$ cat config.mk
export PLATFORM = ihp-sg13g2
export DESIGN_NAME = cmn_tree_plru_seq
export DESIGN_NICKNAME = d
export VERILOG_FILES = /design/src/rtl/cmn_tree_plru_seq.sv
export SDC_FILE = /design/constraint.sdc
export NUM_CORES = 1
export LEC_CHECK = 0
export ABC_AREA = 1
export BUFFER_PORTS_ARGS = -buffer_cell sg13g2_buf_4
export CORE_MARGIN = 20
export CORE_UTILIZATION = 55
export DETAILED_ROUTE_END_ITERATION = 8
export PLACE_DENSITY_LB_ADDON = 0.1
export SYNTH_ARGS = -nofsm -noshare
export SYNTH_HDL_FRONTEND = slang
export SYNTH_SLANG_ARGS = --single-unit
export TNS_END_PERCENT = 10
$ cat constraint.sdc
create_clock -name clk -period 2 [get_ports clk]
set_clock_uncertainty 0.05 [all_clocks]
set_input_delay 0.2 -clock clk [delete_from_list [all_inputs] [get_ports clk]]
set_output_delay 0.2 -clock clk [all_outputs]
set_load 0.1 [all_outputs]
$ cat src/rtl/cmn_tree_plru_seq.sv
// Multi-set tree-PLRU replacement engine: touch updates, registered victim
// selection with invalid-way priority and per-way locks, and a sequenced flush.
module cmn_tree_plru_seq #(
  parameter int unsigned WAYS  = 8,
  parameter int unsigned SETS  = 16,
  parameter int unsigned WAY_W = $clog2(WAYS),
  parameter int unsigned SET_W = (SETS > 1) ? $clog2(SETS) : 1
) (
  input  logic             clk,
  input  logic             rst,
  input  logic             touch_vld,
  input  logic [SET_W-1:0] touch_set,
  input  logic [WAYS-1:0]  touch_way,
  input  logic             vic_req_vld,
  input  logic [SET_W-1:0] vic_req_set,
  input  logic [WAYS-1:0]  vic_valid,
  input  logic [WAYS-1:0]  vic_lock,
  output logic             vic_rsp_vld,
  output logic [WAYS-1:0]  vic_rsp_way,
  output logic [WAY_W-1:0] vic_rsp_idx,
  output logic             vic_rsp_none,
  input  logic             flush_req,
  output logic             busy
);

  localparam int unsigned NODES  = WAYS - 1;
  localparam int unsigned NODE_W = (NODES > 1) ? $clog2(NODES) : 1;

  typedef logic [NODES-1:0] tree_t;
  typedef enum logic {S_IDLE = 1'b0, S_FLUSH = 1'b1} state_e;

  // Heap-ordered tree: a node is set when its left half was used last,
  // so the replacement pointer then leans right.
  function automatic tree_t tree_touch(input tree_t t, input logic [WAY_W-1:0] w);
    tree_t            r;
    logic [WAY_W-1:0] ws;
    int unsigned      node;
    logic             go_right;
    r    = t;
    ws   = w;
    node = 0;
    for (int unsigned lvl = 0; lvl < WAY_W; lvl++) begin
      go_right         = ws[WAY_W-1];
      r[NODE_W'(node)] = ~go_right;
      node             = 2 * node + 1 + 32'(go_right);
      ws               = ws << 1;
    end
    return r;
  endfunction

  state_e           state_q, state_d;
  logic [SET_W-1:0] flush_cnt_q, flush_cnt_d;
  logic             busy_q, busy_d;
  tree_t            tree_q [SETS];
  tree_t            tree_d [SETS];

  logic             rsp_vld_q, rsp_vld_d;
  logic [WAYS-1:0]  rsp_way_q, rsp_way_d;
  logic [WAY_W-1:0] rsp_idx_q, rsp_idx_d;
  logic             rsp_none_q, rsp_none_d;

  tree_t            vic_tree;
  logic [WAYS-1:0]  free_ways;
  logic             inv_hit;
  logic             all_locked;
  logic [WAY_W-1:0] inv_idx;
  logic [WAY_W-1:0] walk_idx;
  logic [WAY_W-1:0] vic_idx_c;
  logic [WAYS-1:0]  vic_way_c;
  int               walk_pos;
  int               walk_node;
  logic             left_lk;
  logic             right_lk;
  logic             walk_right;

  logic [WAY_W-1:0] touch_idx;
  logic             touch_en;
  logic             alloc_en;
  tree_t            touched_tree;
  tree_t            alloc_base;

  // Victim choice on the pre-update tree: free invalid way first, else a
  // lock-aware walk that steers away from fully locked subtrees.
  always_comb begin
    free_ways  = ~vic_valid & ~vic_lock;
    inv_hit    = |free_ways;
    all_locked = &vic_lock;
    inv_idx    = '0;
    for (int k = int'(WAYS) - 1; k >= 0; k--) begin
      if (free_ways[k]) inv_idx = WAY_W'(k);
    end

    vic_tree   = tree_q[vic_req_set];
    walk_pos   = 0;
    walk_node  = 0;
    left_lk    = 1'b1;
    right_lk   = 1'b1;
    walk_right = 1'b0;
    for (int lvl = 0; lvl < int'(WAY_W); lvl++) begin
      left_lk  = 1'b1;
      right_lk = 1'b1;
      for (int k = 0; k < int'(WAYS); k++) begin
        if ((k >> (int'(WAY_W) - 1 - lvl)) == 2 * walk_pos)     left_lk  = left_lk  & vic_lock[k];
        if ((k >> (int'(WAY_W) - 1 - lvl)) == 2 * walk_pos + 1) right_lk = right_lk & vic_lock[k];
      end
      walk_right = vic_tree[NODE_W'(walk_node)];
      if (walk_right ? right_lk : left_lk) walk_right = ~walk_right;
      walk_pos  = 2 * walk_pos + int'(walk_right);
      walk_node = 2 * walk_node + 1 + int'(walk_right);
    end
    walk_idx = WAY_W'(walk_pos);

    vic_idx_c = inv_hit ? inv_idx : walk_idx;
    vic_way_c = all_locked ? '0 : (WAYS'(1) << vic_idx_c);
  end

  // Tree next-state: flush clears one set per cycle; otherwise touch first,
  // then the allocation so the victim path wins shared nodes.
  always_comb begin
    touch_idx = '0;
    for (int k = 0; k < int'(WAYS); k++) begin
      if (touch_way[k]) touch_idx = touch_idx | WAY_W'(k);
    end
    touch_en     = touch_vld & (|touch_way) & ~busy_q;
    alloc_en     = vic_req_vld & ~busy_q & ~all_locked;
    touched_tree = tree_touch(tree_q[touch_set], touch_idx);
    alloc_base   = (touch_en && (touch_set == vic_req_set)) ? touched_tree
                                                            : tree_q[vic_req_set];
    tree_d = tree_q;
    if (state_q == S_FLUSH) begin
      tree_d[flush_cnt_q] = '0;
    end else begin
      if (touch_en) tree_d[touch_set]   = touched_tree;
      if (alloc_en) tree_d[vic_req_set] = tree_touch(alloc_base, vic_idx_c);
    end
  end

  // Flush sequencing and response capture.
  always_comb begin
    state_d     = state_q;
    flush_cnt_d = flush_cnt_q;
    case (state_q)
      S_IDLE: begin
        if (flush_req) begin
          state_d     = S_FLUSH;
          flush_cnt_d = '0;
        end
      end
      S_FLUSH: begin
        if (flush_cnt_q == SET_W'(SETS - 1)) state_d = S_IDLE;
        else                                 flush_cnt_d = flush_cnt_q + SET_W'(1);
      end
      default: state_d = S_IDLE;
    endcase
    busy_d = (state_d == S_FLUSH);

    rsp_vld_d  = vic_req_vld & ~busy_q;
    rsp_way_d  = rsp_way_q;
    rsp_idx_d  = rsp_idx_q;
    rsp_none_d = rsp_none_q;
    if (rsp_vld_d) begin
      rsp_way_d  = vic_way_c;
      rsp_idx_d  = all_locked ? '0 : vic_idx_c;
      rsp_none_d = all_locked;
    end
  end

  always_ff @(posedge clk) begin
    if (rst) begin
      state_q     <= S_IDLE;
      flush_cnt_q <= '0;
      busy_q      <= 1'b0;
      tree_q      <= '{default: '0};
      rsp_vld_q   <= 1'b0;
      rsp_way_q   <= '0;
      rsp_idx_q   <= '0;
      rsp_none_q  <= 1'b0;
    end else begin
      state_q     <= state_d;
      flush_cnt_q <= flush_cnt_d;
      busy_q      <= busy_d;
      tree_q      <= tree_d;
      rsp_vld_q   <= rsp_vld_d;
      rsp_way_q   <= rsp_way_d;
      rsp_idx_q   <= rsp_idx_d;
      rsp_none_q  <= rsp_none_d;
    end
  end

  assign vic_rsp_vld  = rsp_vld_q;
  assign vic_rsp_way  = rsp_way_q;
  assign vic_rsp_idx  = rsp_idx_q;
  assign vic_rsp_none = rsp_none_q;
  assign busy         = busy_q;

  // Simulation checks on caller-guaranteed input properties.
  a_touch_onehot: assert property (@(posedge clk) disable iff (rst)
    touch_vld |-> $onehot0(touch_way));
  a_touch_set: assert property (@(posedge clk) disable iff (rst)
    touch_vld |-> (32'(touch_set) < SETS));
  a_vic_set: assert property (@(posedge clk) disable iff (rst)
    vic_req_vld |-> (32'(vic_req_set) < SETS));

endmodule
After elaboration in Yosys (flattened, before gate mapping)
Index checks and enable logic that the tools add are counted.
{ "totals": {"mem_bits_rw": 0, "word_cells": 226, "mem_count": 0, "latch_bits": 0, "input_bits": 37, "mem_bits_ro": 0, "regBits": 130} }
{ "op_classes": {"div_mod_pow": 0, "addsub": 14, "shift": 1, "mul": 0, "eq_ne": 17, "magnitude_cmp": 16, "n_reduce_logical": 16, "bitwise_logic": 49, "muxes": 91} }
{ "op_table": {"columns": ["operator", "count"], "rows": [
  ["$mux W112", 4],
  ["$bwmux W112", 2],
  ["$logic_not A32 Y1", 4],
  ["$and A112 B112 Y112", 1],
  ["$not A112 Y112", 1],
  ["$eq A3 B32 Y1 const A", 3],
  ["$eq A4 B32 Y1 const A", 3],
  ["$demux W7 S4", 3],
  ["$eq A2 B32 Y1 const A", 2],
  ["$bmux W7 S4", 2],
  ["$mux W7", 8],
  ["$mux W3", 14],
  ["$mux W1", 41],
  ["$and A1 B1 Y1", 30],
  ["$bwmux W7", 4],
  ["$not A8 Y8", 2],
  ["$reduce_or A8 Y1", 2],
  ["$ge A5 B5 Y1 const B", 3],
  ["$lt A5 B1 Y1 const B", 3],
  ["$not A4 Y5", 3],
  ["$add A3 B1 Y3", 4],
  ["$demux W1 S3", 4],
  ["$lt A2 B4 Y1 const B", 3],
  ["$not A1 Y1", 11],
  ["other kinds (27)", 47]
]} }

Depth between registers and ports, before layout
Gate-level depths: netlist of the first run.
{ "logic_depth": {"word_depth": 58, "mapped_depth": 26, "mapped_depth_nobuf": 21} }

Worst setup path before layout of the first run
Ideal clock, no wire load.
{ "synth_path": {"kind": "input to register", "startpoint": "in vic_req_set[0]", "endpoint": "reg tree_q[20] (netlist bit)", "setup_time_ns": 0.127, "n_path_buf": 6, "path_stages": 25, "arrival_ns": 1.652, "slack_ns": 0.171, "required_time_ns": 1.823, "path_cell_list": "buf_16 > inv_8 > nor2_2 > buf_8 > buf_8 > nand2_2 > nand2_2 > nor2_2 > nor2_2 > nor2_2 > nand3_1 > nand2_2 > nand3_1 > nand2_2 > inv_2 > nand2_2 > nand2_1 > nand3_1 > buf_4 > nand3_1 > buf_8 > buf_16 > nand3_1 > nand2_2 > a21oi_2"} }
{ "synth_between": {"elab_chain_cells": 58} }
{ "synth_rtl": {"columns": ["item", "line", "text"], "rows": [
  ["start: declaration", "15", "input logic [SET_W-1:0] vic_req_set,"],
  ["$not A4 Y5 (not written as such)", "93, 128, 134", null],
  ["$bmux W7 S4", "93, 128", null],
  ["$mux W7 (not written as such) (2 in series)", "93, 128", null],
  ["$mux W1 or $not A1 Y1 (tied branches)", "107", "if (walk_right ? right_lk : left_lk) walk_right = ~walk_right;"],
  ["$mux W1", "107", null],
  ["$add A2 B1 Y3", "104", "if ((k >> (int'(WAY_W) - 1 - lvl)) == 2 * walk_pos + 1) right_lk = right_lk & vic_lock[k];"],
  ["$logic_not A32 Y1", "104", null],
  ["$mux W1", "104", null],
  ["[41 not listed]", null, null],
  ["$lt A3 B4 Y1 (not written as such) or $ge A3 B1 Y1 (tied branches)", "44", "r[NODE_W'(node)] = ~go_right;"],
  ["$logic_and A1 B1 Y1 (not written as such)", "44", null],
  ["$mux W1 (not written as such)", "44", null],
  ["$demux W1 S3", "44", null],
  ["$bwmux W7", "44", null],
  ["$bwmux W112 (*)", "134", "if (alloc_en) tree_d[vic_req_set] = tree_touch(alloc_base, vic_idx_c);"],
  ["$mux W112 (*)", "134", null],
  ["$mux W112 (*)", "130", "if (state_q == S_FLUSH) begin"],
  ["end signal: assignment", "182", "tree_q <= tree_d;"],
  ["end: declaration", "54", "tree_t tree_q [SETS];"]
]} }
Mark *: on every way between the ends. The rest lies on a longest branch, timed or not. The select of a mux whose other input is x is not followed.
A chain may end at the register's enable or synchronous reset.

Final worst setup path of the first run
{ "layout_path": {"startpoint": "reg tree_q[36] (netlist bit)", "endpoint": "reg tree_q[29] (netlist bit)"} }
{ "layout_between": {"elab_chain_cells": 41} }
{ "layout_rtl": {"columns": ["item", "line", "text"], "rows": [
  ["$bmux W7 S4", "93, 128", null],
  ["$mux W7 (not written as such) (2 in series)", "93, 128", null],
  ["$bmux W1 S3", "106", "walk_right = vic_tree[NODE_W'(walk_node)];"],
  ["$mux W1 (not written as such) (2 in series)", "106", null],
  ["$mux W1 or $not A1 Y1 (tied branches)", "107", null],
  ["$mux W1", "107", null],
  ["$add A2 B1 Y3", "108", "walk_pos = 2 * walk_pos + int'(walk_right);"],
  ["$add A4 B1 Y5", "104", null],
  ["[23 not listed]", null, null],
  ["$lt A3 B4 Y1 (not written as such) or $ge A3 B1 Y1 (tied branches)", "44", null],
  ["$logic_and A1 B1 Y1 (not written as such)", "44", null],
  ["$mux W1 (not written as such)", "44", null],
  ["$demux W1 S3", "44", null],
  ["$bwmux W7", "44", null],
  ["$bwmux W112", "134", null],
  ["$mux W112 (*)", "134", null],
  ["$mux W112 (*)", "130", null]
]} }
Marked as above.

==> results_tabular.tex, run 1 <==
\begin{tabular}{lr}
\hline
Metric & Value \\
\hline
\multicolumn{2}{l}{\textbf{Clocking}} \\
Clock latency reported for the late side of the worst-skew pair & 0.38 ns \\
Clock transition time at the flip-flop clock pins of the worst setup and hold paths & 0.03 ns \\
TritonCTS clock tree & built \\
Number of buffers between clock root and the deepest sink & 3 \\
Number of levels in the clock H-tree & 5 \\
Root buf cell & sg13g2\_buf\_8 \\
Number of clock sinks seen by CTS & 130 \\
Number of buffers added by the clock tree synthesis step & 49 \\
\multicolumn{2}{l}{\textbf{STA}} \\
Max\_slew headroom & 77.9\% \\
Period minus WS final & 2.03 ns \\
\# setup viols final & 10 \\
Pins over their fanout limit & 1 \\
Maximum achievable frequency & 493 MHz \\
Slew at the pin closest to its max-slew limit & 0.555 ns \\
Hold Fails Final Rpt & 0 \\
PnR worst setup slack & -0.0284 ns \\
Final Slew Violations & 0 \\
Setup repair after global routing missed its margin & true \\
Hold\_ws & 0.0208 ns \\
Period utilisation layout & 101\% \\
\multicolumn{2}{l}{\textbf{Die}} \\
Number of placement rows & 48 \\
Horizontal extent of the die & 228 um \\
Area of the die & 51800 um2 \\
Number of primary I/O pins & 51 \\
Height of the die & 228 um \\
Starting density of the core & 56.9\% \\
Area of the core region & 34000 um2 \\
Number of tap cells added at floorplan & 0 \\
\multicolumn{2}{l}{\textbf{Synth}} \\
Largest area contributor in the synthesized netlist & sg13g2\_dfrbpq\_1 \\
Most used standard cells in the synthesized netlist & 386 x sg13g2\_nand2\_1, 341 x sg13g2\_a21oi\_1, 130 x sg13g2\_dfrbpq\_1, 101 x sg13g2\_nand3\_1, 91 x sg13g2\_a22oi\_1 \\
Synth warnings & 1 \\
Synth cell types & 33 \\
Register bit count reported by yosys & 130 \\
Seq/Total Area, Yosys & 32.9\% \\
Post-synthesis instance total & 1573 \\
Cell area after synthesis & 19300 um2 \\
Syn Area/Cell & 12.3 um2 \\
Share of the synthesized area in the top cell type & 32.9\% \\
Commonest register cell after synthesis & sg13g2\_dfrbpq\_1 \\
Cells taking the most area after synthesis & sg13g2\_dfrbpq\_1 33\%, sg13g2\_a21oi\_1 16\%, sg13g2\_nand2\_1 14\% \\
Most common cell in the netlist & sg13g2\_nand2\_1 \\
\multicolumn{2}{l}{\textbf{Detailed routing}} \\
Via-per-instance ratio & 6.58 \\
Routed WL per cell & 29.1 um \\
Wire length after detailed routing & 57.3 mm \\
Via count & 13000 \\
Routed wl Metal4 & 6.25 mm \\
Total iterations of the first detailed-routing run & 5 \\
Detailed-route DRC error count & 0 \\
Length of routed wiring on Metal2 & 24.9 mm \\
Metal3 routed wirelength & 26.0 mm \\
Count of antenna-violating nets left after detailed routing & 0 \\
Number of violations reported at the end of detailed-routing iteration 0 & 1308 \\
\multicolumn{2}{l}{\textbf{Critical path}} \\
Largest incremental delay on the critical path & 0.20 ns \\
Most used cell, CP & sg13g2\_buf\_1 \\
Top fanout value on the critical path & 8 \\
Category of the most critical setup path & reg -> reg \\
Slowest-stage cell, CP & sg13g2\_dfrbpq\_2 \\
WP buf/inv & 10 \\
CP startpoint kind & flop \\
Crit. End Element & flop \\
Family with the most delay on the worst path & buffers and inverters \\
Arrival time reported for the critical path endpoint & 2.22 ns \\
Series of cell instances along the critical path & nand3\_1 -> nand2\_1 -> nor2\_2 -> nor2\_2 -> nor2\_2 -> nand2\_2 -> buf\_1 -> buf\_1 -> buf\_1 -> buf\_1 -> buf\_1 -> buf\_1 -> buf\_1 -> buf\_1 -> buf\_1 -> a21oi\_1 -> a21oi\_2 -> buf\_8 -> o21ai\_1 -> a21oi\_1 \\
Data required time at the worst endpoint & 2.20 ns \\
\multicolumn{2}{l}{\textbf{GRT}} \\
Maximum number of pins on one net before global-route repair & 17 \\
Global-route wire length before repair & 84.7 mm \\
Antenna violations before repair & 0 \\
Aggregate global routing overflow & 0 \\
Via count of the first global-routing pass & 11900 \\
Global-route usage over all layers & 14.4\% \\
\multicolumn{2}{l}{\textbf{Worst hold path}} \\
Worst min-delay path category & in -> reg \\
\multicolumn{2}{l}{\textbf{Run status}} \\
Failing checks & fanout limit, setup timing \\
Outcome & complete, but fails checks \\
\multicolumn{2}{l}{\textbf{Placed design}} \\
Number of placed cells counting well taps & 1892 \\
GP Congestion & 0.570 \\
Total of buffers placed on input and output ports & 50 \\
Detailed Place HPWL & 44.1 mm \\
\multicolumn{2}{l}{\textbf{Pwr}} \\
Lkg Pwr & 744 nW \\
Peak supply drop & 10.3 mV \\
Overall power of the completed layout & 8.05 mW \\
Power per unit of standard cell area & 334 nW/um2 \\
\multicolumn{2}{l}{\textbf{Cells and area}} \\
Number of nets at the end of the flow & 2007 \\
FILL cells & 1769 \\
Total area of sequential cells & 6410 um2 \\
Fraction of final layout cells with drive strength greater than 1 & 19.1\% \\
Inserted Diodes & 0 \\
Non-filler instance count after layout & 1970 \\
Multi-input logic area & 11300 um2 \\
Layout area overhead & 24.7\% \\
\multicolumn{2}{l}{\textbf{Job}} \\
Max capacitance violation total & 0 \\
\hline
\end{tabular}
[logic make-up (layout without fill, tap and decap cells)]
kind of cell | count (synthesis) | in the layout | synth area share, %
and+or+nand+nor | 702 | 702 | 29.6
xor gates and xnor gates | 4 | 4 | 0.300
AOI/OAI and AO/OA | 540 | 540 | 27.5
muxes | 4 | 4 | 0.375
buffers and inverters | 192 | 460 | 9.29
DFF | 130 | 130 | 32.9
other | 1 | 130 | 0.0375
[layout by cell type (no fill, tap or decap), types with 25 or more instances in the layout]
cell type / netlist / final
sg13g2_nand2_1: 386 / 377
sg13g2_a21oi_1: 341 / 338
sg13g2_buf_1: 57 / 192
sg13g2_tiehi: 1 / 130
sg13g2_dfrbpq_1: 130 / 105
sg13g2_nand3_1: 101 / 101
sg13g2_a22oi_1: 91 / 91
sg13g2_inv_1: 78 / 80
sg13g2_nand2_2: 64 / 73
sg13g2_buf_4: 12 / 72
sg13g2_nor2_1: 84 / 71
sg13g2_o21ai_1: 60 / 60
sg13g2_buf_8: 13 / 60
sg13g2_a21oi_2: 42 / 45
sg13g2_nor2_2: 30 / 43
sg13g2_buf_2: 20 / 29
sg13g2_dfrbpq_2: 0 / 25
[where the power goes]
| part | switching (mW) | internal [mW] |
|---|---|---|
| sequential | 0.0402 | 3.61 |
| clock | 1.06 | 2.37 |
| combinational | 0.640 | 0.331 |
| total | 1.74 | 6.31 |
[per-stage QoR]
step | util (%) | TNS, ns | cell area, um2 | setup slack [ns]
CTS | 69.7 | 0 | 23700 | 0.0178
global placement | 65.1 | -19.10 | 22100 | -0.298
detailed placement | 65.1 | -20.61 | 22100 | -0.324
global route | 71.0 | -5.78 | 24100 | -0.194
finish | 71.0 | -0.0973 | 24100 | -0.0284
floorplan | - | 0 | 20300 | 0.171
[flip-flops by register name, summed over array words and instances (netlist names)]
| signal | count |
|---|---|
| vic_rsp_vld | 1 |
| vic_rsp_idx | 3 |
| vic_rsp_way | 8 |
| busy | 1 |
| vic_rsp_none | 1 |
| flush_cnt_q | 4 |
| tree_q | 112 |
[tightest hold or removal path, stage by stage]
cell            delay (ns)
sg13g2_buf_4          0.07
sg13g2_a21o_1         0.11
sg13g2_a21oi_1        0.03
[area by class of cell]
| cell class | instances | share of cell area (%) |
|---|---|---|
| multi-input cells | 1250 | 46.7 |
| tie cells | 130 | 3.91 |
| inverters | 85 | 2.05 |
| repair buffers | 324 | 14.5 |
| clock buffers | 49 | 6.23 |
| flip-flops and latches | 130 | 26.6 |
| clock inverters | 2 | 0.0451 |
[per-layer routing]
layer / share of wire (%) / track usage, %
Metal5: 0.45 / 0.0538
Metal3: 45 / 23.3
Metal4: 11 / 0.955
Metal2: 43 / 34.6
[final timing paths]
path	startpoint	to	slack (ns)	cells after the start
hold / removal	flush_req	flush_cnt_q[3]	0.02	3
setup / recovery	tree_q[36]	tree_q[29]	-0.03	20
hold reg to reg	vic_rsp_idx[2]	vic_rsp_idx[2]	0.25	2
setup reg to reg	tree_q[36]	tree_q[29]	-0.03	20
[timing repair]
action / in CTS / in global routing
gates resized for setup: 2 / 62
pin swaps: 0 / 35
setup buffers: 4 / 22
hold endpoints to repair: 2 / 0
gates cloned: 0 / 0
hold buffers: 1 / 0
endpoints found under the setup margin: 13 / 108
(Power assumes the default switching activity.)
==> inputs of run 2 (changes only) <==
- ABC_AREA: 1 -> 0
- CORE_UTILIZATION: 55 -> 30
- SKIP_LAST_GASP: not set -> 1
==> run 2 against run 1 <==
The run ends with fanout limit unresolved. Sequential share of layout area up 1.1 points. Flip-flop and latch count did not move. Combinational power rose by 6%. Die area rose by 55%. Register-to-register slack improved by 0.07 ns. Largest cell class unchanged. Largest power group unchanged.
==> results_tabular.tex, run 2 <==
\begin{tabular}{lr}
\hline
Metric & Value \\
\hline
\multicolumn{2}{l}{\textbf{Die}} \\
Horizontal extent of the die & 283 um (was 228 um) \\
Height of the die & 283 um (was 228 um) \\
Area of the die & 80200 um2 (was 51800 um2) \\
Number of primary I/O pins & 51 (unchanged) \\
Area of the core region & 57800 um2 (was 34000 um2) \\
Number of tap cells added at floorplan & 0 (unchanged) \\
Number of placement rows & 63 (was 48) \\
Starting density of the core & 30.7\% (was 56.9\%) \\
\multicolumn{2}{l}{\textbf{Cells and area}} \\
FILL cells & 3697 (was 1769) \\
Highest-count cells in the layout ignoring fill and taps & 231 x sg13g2\_buf\_1, 134 x sg13g2\_o21ai\_1, 130 x sg13g2\_tiehi (was 377 x sg13g2\_nand2\_1, 338 x sg13g2\_a21oi\_1, 192 x sg13g2\_buf\_1) \\
Multi-input logic area & 10200 um2 (was 11300 um2) \\
Total area of sequential cells & 6380 um2 (was 6410 um2) \\
Fraction of final layout cells with drive strength greater than 1 & 14.7\% (was 19.1\%) \\
Layout area overhead & 29.7\% (was 24.7\%) \\
Inserted Diodes & 0 (unchanged) \\
Number of nets at the end of the flow & 1589 (was 2007) \\
Max reg flops & 112 (unchanged) \\
Largest Register & tree\_q (unchanged) \\
Most frequent standard cell in the layout excluding fill and tap cells & sg13g2\_buf\_1 (was sg13g2\_nand2\_1) \\
Final core occ & 39.8\% (was 71.0\%) \\
\multicolumn{2}{l}{\textbf{Synth}} \\
Share of the synthesized area in the top cell type & 35.9\% (was 32.9\%) \\
Post-synthesis instance total & 1101 (was 1573) \\
Most common cell in the netlist & sg13g2\_o21ai\_1 (was sg13g2\_nand2\_1) \\
Cells taking the most area after synthesis & sg13g2\_dfrbpq\_1 36\%, sg13g2\_mux4\_1 13\%, sg13g2\_mux2\_1 7.0\% (was sg13g2\_dfrbpq\_1 33\%, sg13g2\_a21oi\_1 16\%, sg13g2\_nand2\_1 14\%) \\
Largest area contributor in the synthesized netlist & sg13g2\_dfrbpq\_1 (unchanged) \\
Register bit count reported by yosys & 130 (unchanged) \\
Seq/Total Area, Yosys & 35.9\% (was 32.9\%) \\
Cell area after synthesis & 17800 um2 (was 19300 um2) \\
Syn Area/Cell & 16.1 um2 (was 12.3 um2) \\
Synth warnings & 1 (unchanged) \\
Commonest register cell after synthesis & sg13g2\_dfrbpq\_1 (unchanged) \\
Synth cell types & 38 (was 33) \\
Most used standard cells in the synthesized netlist & 134 x sg13g2\_o21ai\_1, 130 x sg13g2\_dfrbpq\_1, 106 x sg13g2\_nor2\_1, 96 x sg13g2\_nand2\_1, 84 x sg13g2\_a22oi\_1 (was 386 x sg13g2\_nand2\_1, 341 x sg13g2\_a21oi\_1, 130 x sg13g2\_dfrbpq\_1, 101 x sg13g2\_nand3\_1, 91 x sg13g2\_a22oi\_1) \\
\multicolumn{2}{l}{\textbf{Pwr}} \\
Peak supply drop & 10.6 mV (was 10.3 mV) \\
Lkg Pwr & 2290 nW (was 744 nW) \\
Power per unit of standard cell area & 350 nW/um2 (was 334 nW/um2) \\
Overall power of the completed layout & 8.05 mW (about the same) \\
\multicolumn{2}{l}{\textbf{Critical path}} \\
Data required time at the worst endpoint & 2.21 ns (was 2.20 ns) \\
Family with the most delay on the worst path & multiplexers (was buffers and inverters) \\
WP buf/inv & 4 (was 10) \\
Category of the most critical setup path & reg -> reg (unchanged) \\
Series of cell instances along the critical path & mux4\_1 -> mux4\_1 -> mux2\_2 -> buf\_8 -> nand2b\_1 -> o21ai\_1 -> buf\_2 -> buf\_2 -> nand2b\_2 -> buf\_1 -> nand3\_1 -> a21oi\_2 -> nor4\_2 (was nand3\_1 -> nand2\_1 -> nor2\_2 -> nor2\_2 -> nor2\_2 -> nand2\_2 -> buf\_1 -> buf\_1 -> buf\_1 -> buf\_1 -> buf\_1 -> buf\_1 -> buf\_1 -> buf\_1 -> buf\_1 -> a21oi\_1 -> a21oi\_2 -> buf\_8 -> o21ai\_1 -> a21oi\_1) \\
Largest incremental delay on the critical path & 0.27 ns (was 0.20 ns) \\
Arrival time reported for the critical path endpoint & 2.16 ns (was 2.22 ns) \\
Top fanout value on the critical path & 3 (was 8) \\
Crit. End Element & flop (unchanged) \\
Slowest-stage cell, CP & sg13g2\_mux4\_1 (was sg13g2\_dfrbpq\_2) \\
CP startpoint kind & flop (unchanged) \\
\multicolumn{2}{l}{\textbf{STA}} \\
\# setup viols final & 0 (was 10) \\
PnR worst setup slack & 0.0433 ns (was -0.0284 ns) \\
Slew at the pin closest to its max-slew limit & 0.472 ns (was 0.555 ns) \\
Maximum achievable frequency & 511 MHz (was 493 MHz) \\
Period minus WS final & 1.96 ns (was 2.03 ns) \\
Sum of negative setup slack & 0 ns (was -0.0973 ns) \\
Setup repair after global routing missed its margin & true (unchanged) \\
Max\_slew headroom & 81.2\% (was 77.9\%) \\
Hold Fails Final Rpt & 0 (unchanged) \\
Final Slew Violations & 0 (unchanged) \\
Period utilisation layout & 97.8\% (was 101\%) \\
Pins over their fanout limit & 1 (unchanged) \\
Hold\_ws & 0.0772 ns (was 0.0208 ns) \\
\multicolumn{2}{l}{\textbf{GRT}} \\
Aggregate global routing overflow & 0 (unchanged) \\
Global-route usage over all layers & 9.50\% (was 14.4\%) \\
Via count of the first global-routing pass & 10400 (was 11900) \\
Global-route wire length before repair & 83.6 mm (was 84.7 mm) \\
Antenna violations before repair & 0 (unchanged) \\
Maximum number of pins on one net before global-route repair & 17 (unchanged) \\
\multicolumn{2}{l}{\textbf{Placed design}} \\
GP Congestion & 0.507 (was 0.570) \\
Detailed Place HPWL & 47.6 mm (was 44.1 mm) \\
Worst setup slack after placement & -0.374 ns (was -0.324 ns) \\
Total of buffers placed on input and output ports & 50 (unchanged) \\
\multicolumn{2}{l}{\textbf{Worst hold path}} \\
Worst min-delay path category & in -> reg (unchanged) \\
\multicolumn{2}{l}{\textbf{Clocking}} \\
TritonCTS clock tree & built (unchanged) \\
Clock transition time at the flip-flop clock pins of the worst setup and hold paths & 0.03 ns (about the same) \\
Number of levels in the clock H-tree & 5 (unchanged) \\
Number of buffers between clock root and the deepest sink & 3 (unchanged) \\
Root buf cell & sg13g2\_buf\_8 (unchanged) \\
Clock latency reported for the late side of the worst-skew pair & 0.38 ns (about the same) \\
Number of clock sinks seen by CTS & 130 (unchanged) \\
Number of buffers added by the clock tree synthesis step & 49 (unchanged) \\
\multicolumn{2}{l}{\textbf{Detailed routing}} \\
Total iterations of the first detailed-routing run & 5 (unchanged) \\
Number of violations reported at the end of detailed-routing iteration 0 & 754 (was 1308) \\
Via count & 10100 (was 13000) \\
Detailed-route DRC error count & 0 (unchanged) \\
Wire length after detailed routing & 57.9 mm (was 57.3 mm) \\
Via-per-instance ratio & 6.54 (was 6.58) \\
Routed WL per cell & 37.3 um (was 29.1 um) \\
Count of antenna-violating nets left after detailed routing & 0 (unchanged) \\
\multicolumn{2}{l}{\textbf{Job}} \\
Max capacitance violation total & 0 (unchanged) \\
\multicolumn{2}{l}{\textbf{Run status}} \\
Failing checks & fanout limit (was fanout limit, setup timing) \\
Outcome & complete, but fails checks (unchanged) \\
\hline
\end{tabular}
run 2: cell types whose count changed after synthesis, sizes merged, moves of 60 or more:
cell / change
a21oi: -302
inv: -71
mux2: +66
mux4: +60
nand2: -353
nand3: -66
o21ai: +74
run 2: kinds of logic after synthesis:
| logic type | Yosys count | synth area share, % |
|---|---|---|
| XOR/XNOR | 4 | 0.327 |
| flip-flops | 130 | 35.9 |
| other | 1 | 0.0409 |
| multiplexers | 130 | 20.1 |
| AO/OA/AOI/OAI | 325 | 18.5 |
| buffers and inverters | 120 | 6.67 |
| AND/OR/NAND/NOR | 391 | 18.5 |
run 2: stage by stage:
step           instances  area [um2]
3_5_place_dp        1483       21200
5_1_grt             1552       23000
2_1_floorplan       1230       18700
4_1_cts             1539       22800
6_report            1552       23000
3_3_place_gp        1483       21200
run 2: repair_timing:
item	CTS	global route
pin swaps	2	9
hold endpoints to repair	3	0
hold buffers	1	0
cloned	0	0
setup buffers	4	13
gates resized for setup	0	20
endpoints found under the setup margin	85	107
run 2: cell type report:
class / instances / area share, %
Timing Repair Buffer: 377 / 16.8
Tie cell: 130 / 4.10
Multi-Input combinational cell: 850 / 44.4
Sequential cell: 130 / 27.7
Clock buffer: 49 / 6.53
Inverter: 14 / 0.363
Clock inverter: 2 / 0.0473
run 2: power by group:
part	internal (mW)	switching [mW]	total, mW
clock network	2.37	1.06	3.44
registers	3.57	0.0175	3.59
logic	0.459	0.572	1.03
total	6.40	1.65	8.05
run 2: final timing paths:
| kind | start | endpoint | slack (ns) | depth (start not counted) |
|---|---|---|---|---|
| max | tree_q[99] | tree_q[24] | 0.04 | 13 |
| min | rst | vic_rsp_idx[1] | 0.08 | 3 |
| max reg2reg | tree_q[99] | tree_q[24] | 0.04 | 13 |
| min reg2reg | vic_rsp_way[0] | vic_rsp_way[0] | 0.23 | 2 |
run 2: routing by layer:
layer   track usage [%]  vias to the layer above  routed length (um)
Metal2             23.1                     4762               29000
Metal3             15.3                      389               25700
Metal4            0.354                       10                3130
Metal5                0                        -                  76
Metal1                -                     4984                   -
run 2: worst register-to-register path, stage by stage (launching register included):
cell and delay [ns]:
sg13g2_dfrbpq_2 0.19, sg13g2_mux4_1 0.20, sg13g2_mux4_1 0.27, sg13g2_mux2_2 0.19, sg13g2_buf_8 0.08, sg13g2_nand2b_1 0.08, sg13g2_o21ai_1 0.10, sg13g2_buf_2 0.12
sg13g2_buf_2 0.11, sg13g2_nand2b_2 0.11, sg13g2_buf_1 0.08, sg13g2_nand3_1 0.10, sg13g2_a21oi_2 0.12, sg13g2_nor4_2 0.06
==> inputs of run 3 (changes only) <==
- BUFFER_PORTS_ARGS: -buffer_cell sg13g2_buf_4 -> -buffer_cell sg13g2_buf_2
==> run 3 against run 2 <==
Final cell count is 0.19% lower. Routed wire length is 2.7% lower. First-iteration DRC count is 14% lower. Total power is 0.29% lower. Setup slack worse by 0.037 ns. The flow still finishes with violations (fanout limit). Count of clock-buffer cells in the layout stayed put.
==> results_tabular.tex, run 3 (synthesized netlist as in run 2, its figures left out) <==
\begin{tabular}{lr}
\hline
Metric & Value \\
\hline
\multicolumn{2}{l}{\textbf{Die}} \\
Number of placement rows & 63 (unchanged) \\
Area of the core region & 57800 um2 (unchanged) \\
Starting density of the core & 30.7\% (unchanged) \\
Area of the die & 80200 um2 (unchanged) \\
Height of the die & 283 um (unchanged) \\
Horizontal extent of the die & 283 um (unchanged) \\
Number of tap cells added at floorplan & 0 (unchanged) \\
Number of primary I/O pins & 51 (unchanged) \\
\multicolumn{2}{l}{\textbf{STA}} \\
PnR worst setup slack & 0.00595 ns (was 0.0433 ns) \\
Period minus WS final & 1.99 ns (was 1.96 ns) \\
Final Slew Violations & 0 (unchanged) \\
Hold Fails Final Rpt & 0 (unchanged) \\
Hold\_ws & 0.0647 ns (was 0.0772 ns) \\
Max\_slew headroom & 82.6\% (was 81.2\%) \\
Period utilisation layout & 99.7\% (was 97.8\%) \\
Maximum achievable frequency & 501 MHz (was 511 MHz) \\
\# setup viols final & 0 (unchanged) \\
Slew at the pin closest to its max-slew limit & 0.437 ns (was 0.472 ns) \\
Pins over their fanout limit & 1 (unchanged) \\
Setup repair after global routing missed its margin & true (unchanged) \\
\multicolumn{2}{l}{\textbf{GRT}} \\
Global routing usage on Metal3 & 14.9\% (was 15.3\%) \\
Aggregate global routing overflow & 0 (unchanged) \\
Global routing Metal4 resource utilization & 0.477\% (was 0.354\%) \\
Maximum number of pins on one net before global-route repair & 17 (unchanged) \\
Global-route wire length before repair & 81.2 mm (was 83.6 mm) \\
GR peak layer & Metal2 (unchanged) \\
Global routing usage on Metal2 & 22.3\% (was 23.1\%) \\
Global-route usage over all layers & 9.21\% (was 9.50\%) \\
Via count of the first global-routing pass & 10100 (was 10400) \\
Antenna violations before repair & 0 (unchanged) \\
\multicolumn{2}{l}{\textbf{Pwr}} \\
Peak supply drop & 8.03 mV (was 10.6 mV) \\
Power per unit of standard cell area & 351 nW/um2 (was 350 nW/um2) \\
Lkg Pwr & 2300 nW (was 2290 nW) \\
\multicolumn{2}{l}{\textbf{Cells and area}} \\
Fraction of final layout cells with drive strength greater than 1 & 14.4\% (was 14.7\%) \\
Largest Register & tree\_q (unchanged) \\
Max reg flops & 112 (unchanged) \\
Most frequent standard cell in the layout excluding fill and tap cells & sg13g2\_buf\_1 (unchanged) \\
Highest-count cells in the layout ignoring fill and taps & 235 x sg13g2\_buf\_1, 134 x sg13g2\_o21ai\_1, 130 x sg13g2\_tiehi (was 231 x sg13g2\_buf\_1, 134 x sg13g2\_o21ai\_1, 130 x sg13g2\_tiehi) \\
Layout area overhead & 29.1\% (was 29.7\%) \\
Final core occ & 39.6\% (was 39.8\%) \\
Inserted Diodes & 0 (unchanged) \\
Number of nets at the end of the flow & 1586 (was 1589) \\
FILL cells & 3697 (unchanged) \\
Summed area of non-filler cells in the final layout & 22900 um2 (was 23000 um2) \\
Non-filler instance count after layout & 1549 (was 1552) \\
\multicolumn{2}{l}{\textbf{Critical path}} \\
Crit. End Element & flop (unchanged) \\
Start of the worst register-to-register path & tree\_q[43] (was tree\_q[99]) \\
CP startpoint kind & flop (unchanged) \\
Data required time at the worst endpoint & 2.20 ns (was 2.21 ns) \\
Arrival time reported for the critical path endpoint & 2.19 ns (was 2.16 ns) \\
Endpoint of the lowest-slack register-to-register path & tree\_q[61] (was tree\_q[24]) \\
Category of the most critical setup path & reg -> reg (unchanged) \\
Top fanout value on the critical path & 7 (was 3) \\
Internal reg-to-reg setup slack & 0.006 ns (was 0.04 ns) \\
Worst Reg2Reg Path Length in Cells & 12 (was 13) \\
\multicolumn{2}{l}{\textbf{Worst hold path}} \\
Start point of the worst hold path & vic\_req\_vld (was rst) \\
Cells on Worst Hold Path & 4 (was 3) \\
Worst min-delay path endpoint & vic\_rsp\_vld (was vic\_rsp\_idx[1]) \\
Worst min-delay path category & in -> reg (unchanged) \\
\multicolumn{2}{l}{\textbf{Placed design}} \\
Number of placed cells counting well taps & 1490 (was 1483) \\
Worst setup slack after placement & -0.529 ns (was -0.374 ns) \\
Detailed Place HPWL & 47.1 mm (was 47.6 mm) \\
Total of buffers placed on input and output ports & 50 (unchanged) \\
GP Congestion & 0.508 (was 0.507) \\
Dpl cell area & 21200 um2 (about the same) \\
\multicolumn{2}{l}{\textbf{Clocking}} \\
TritonCTS clock tree & built (unchanged) \\
Number of levels in the clock H-tree & 5 (unchanged) \\
Clock latency reported for the late side of the worst-skew pair & 0.38 ns (about the same) \\
Root buf cell & sg13g2\_buf\_8 (unchanged) \\
Number of buffers added by the clock tree synthesis step & 49 (unchanged) \\
Number of clock sinks seen by CTS & 130 (unchanged) \\
Number of buffers between clock root and the deepest sink & 3 (unchanged) \\
Clock transition time at the flip-flop clock pins of the worst setup and hold paths & 0.03 ns (about the same) \\
\multicolumn{2}{l}{\textbf{Detailed routing}} \\
Total iterations of the first detailed-routing run & 4 (was 5) \\
Detailed-route DRC error count & 0 (unchanged) \\
Routed WL per cell & 36.4 um (was 37.3 um) \\
Via count & 9990 (was 10100) \\
Wire length after detailed routing & 56.4 mm (was 57.9 mm) \\
Via-per-instance ratio & 6.45 (was 6.54) \\
Number of violations reported at the end of detailed-routing iteration 0 & 648 (was 754) \\
Count of antenna-violating nets left after detailed routing & 0 (unchanged) \\
\multicolumn{2}{l}{\textbf{Job}} \\
Max capacitance violation total & 0 (unchanged) \\
\multicolumn{2}{l}{\textbf{Run status}} \\
Failing checks & fanout limit (unchanged) \\
Outcome & complete, but fails checks (unchanged) \\
\hline
\end{tabular}
run 3: cell count changes in the layout (fill, tap and decap cells not counted), sizes merged:
cell,previous run,this run
buf,425,422
run 3: how the worst max path moves through the flow:
stage	start	end	slack, ns	cells after the start
after floorplan	vic_req_set[0]	tree_q[12]	0.05	14
after global placement	vic_req_set[1]	tree_q[94]	-0.50	15
after detailed placement	vic_req_set[1]	tree_q[108]	-0.53	15
after CTS	tree_q[85]	tree_q[103]	-0.03	12
after global routing	tree_q[85]	tree_q[108]	-0.08	13
final	tree_q[43]	tree_q[61]	0.006	12
run 3: routing by layer:
layer / vias to the layer above / wire [um] / share of wire, %
Metal1: 4977 / - / -
Metal4: 0 / 2240 / 4.0
Metal2: 4745 / 28800 / 51
Metal5: - / 0 / 0
Metal3: 268 / 25400 / 45
run 3: cell type report:
class,instances,area (um2),area share (%)
Inverter,14,83.5,0.364
Clock buffer,49,1500,6.57
Sequential cell,130,6380,27.8
Timing Repair Buffer,374,3750,16.4
Multi-Input combinational cell,850,10200,44.7
Clock inverter,2,10.9,0.0475
Tie cell,130,943,4.12
run 3: report_power, final:
| group | total [mW] | switching, mW | internal, mW |
|---|---|---|---|
| logic | 1.02 | 0.563 | 0.461 |
| clock network | 3.42 | 1.04 | 2.37 |
| registers | 3.59 | 0.0196 | 3.57 |
run 3: timing repair:
| action | 4_1_cts | 5_1_grt |
|---|---|---|
| setup endpoints to repair | 69 | 107 |
| setup buffers | 2 | 5 |
| pin swaps | 0 | 17 |
| hold buffers | 1 | 0 |
| gates resized for setup | 1 | 17 |
| endpoints found under the hold margin | 3 | 0 |
run 3: worst max-delay path, cell delays in order (launching register included):
cell and delay (ns):
sg13g2_dfrbpq_1 0.21, sg13g2_mux4_1 0.19, sg13g2_mux4_1 0.24, sg13g2_mux2_2 0.22, sg13g2_mux2_1 0.14, sg13g2_mux2_1 0.16
sg13g2_nand2_1 0.04, sg13g2_nand3_1 0.08, sg13g2_buf_4 0.11, sg13g2_o21ai_1 0.13, sg13g2_buf_8 0.13, sg13g2_buf_2 0.09
sg13g2_o21ai_1 0.07
run 3: per-stage QoR:
step / total power [mW] / setup TNS [ns]
final: 8.03 / 0
after detailed placement: 4.61 / -42.66
after global routing: 8.29 / -4.09
after global placement: 4.61 / -38.92
after floorplan: 4.22 / 0
after CTS: 8.06 / -0.207
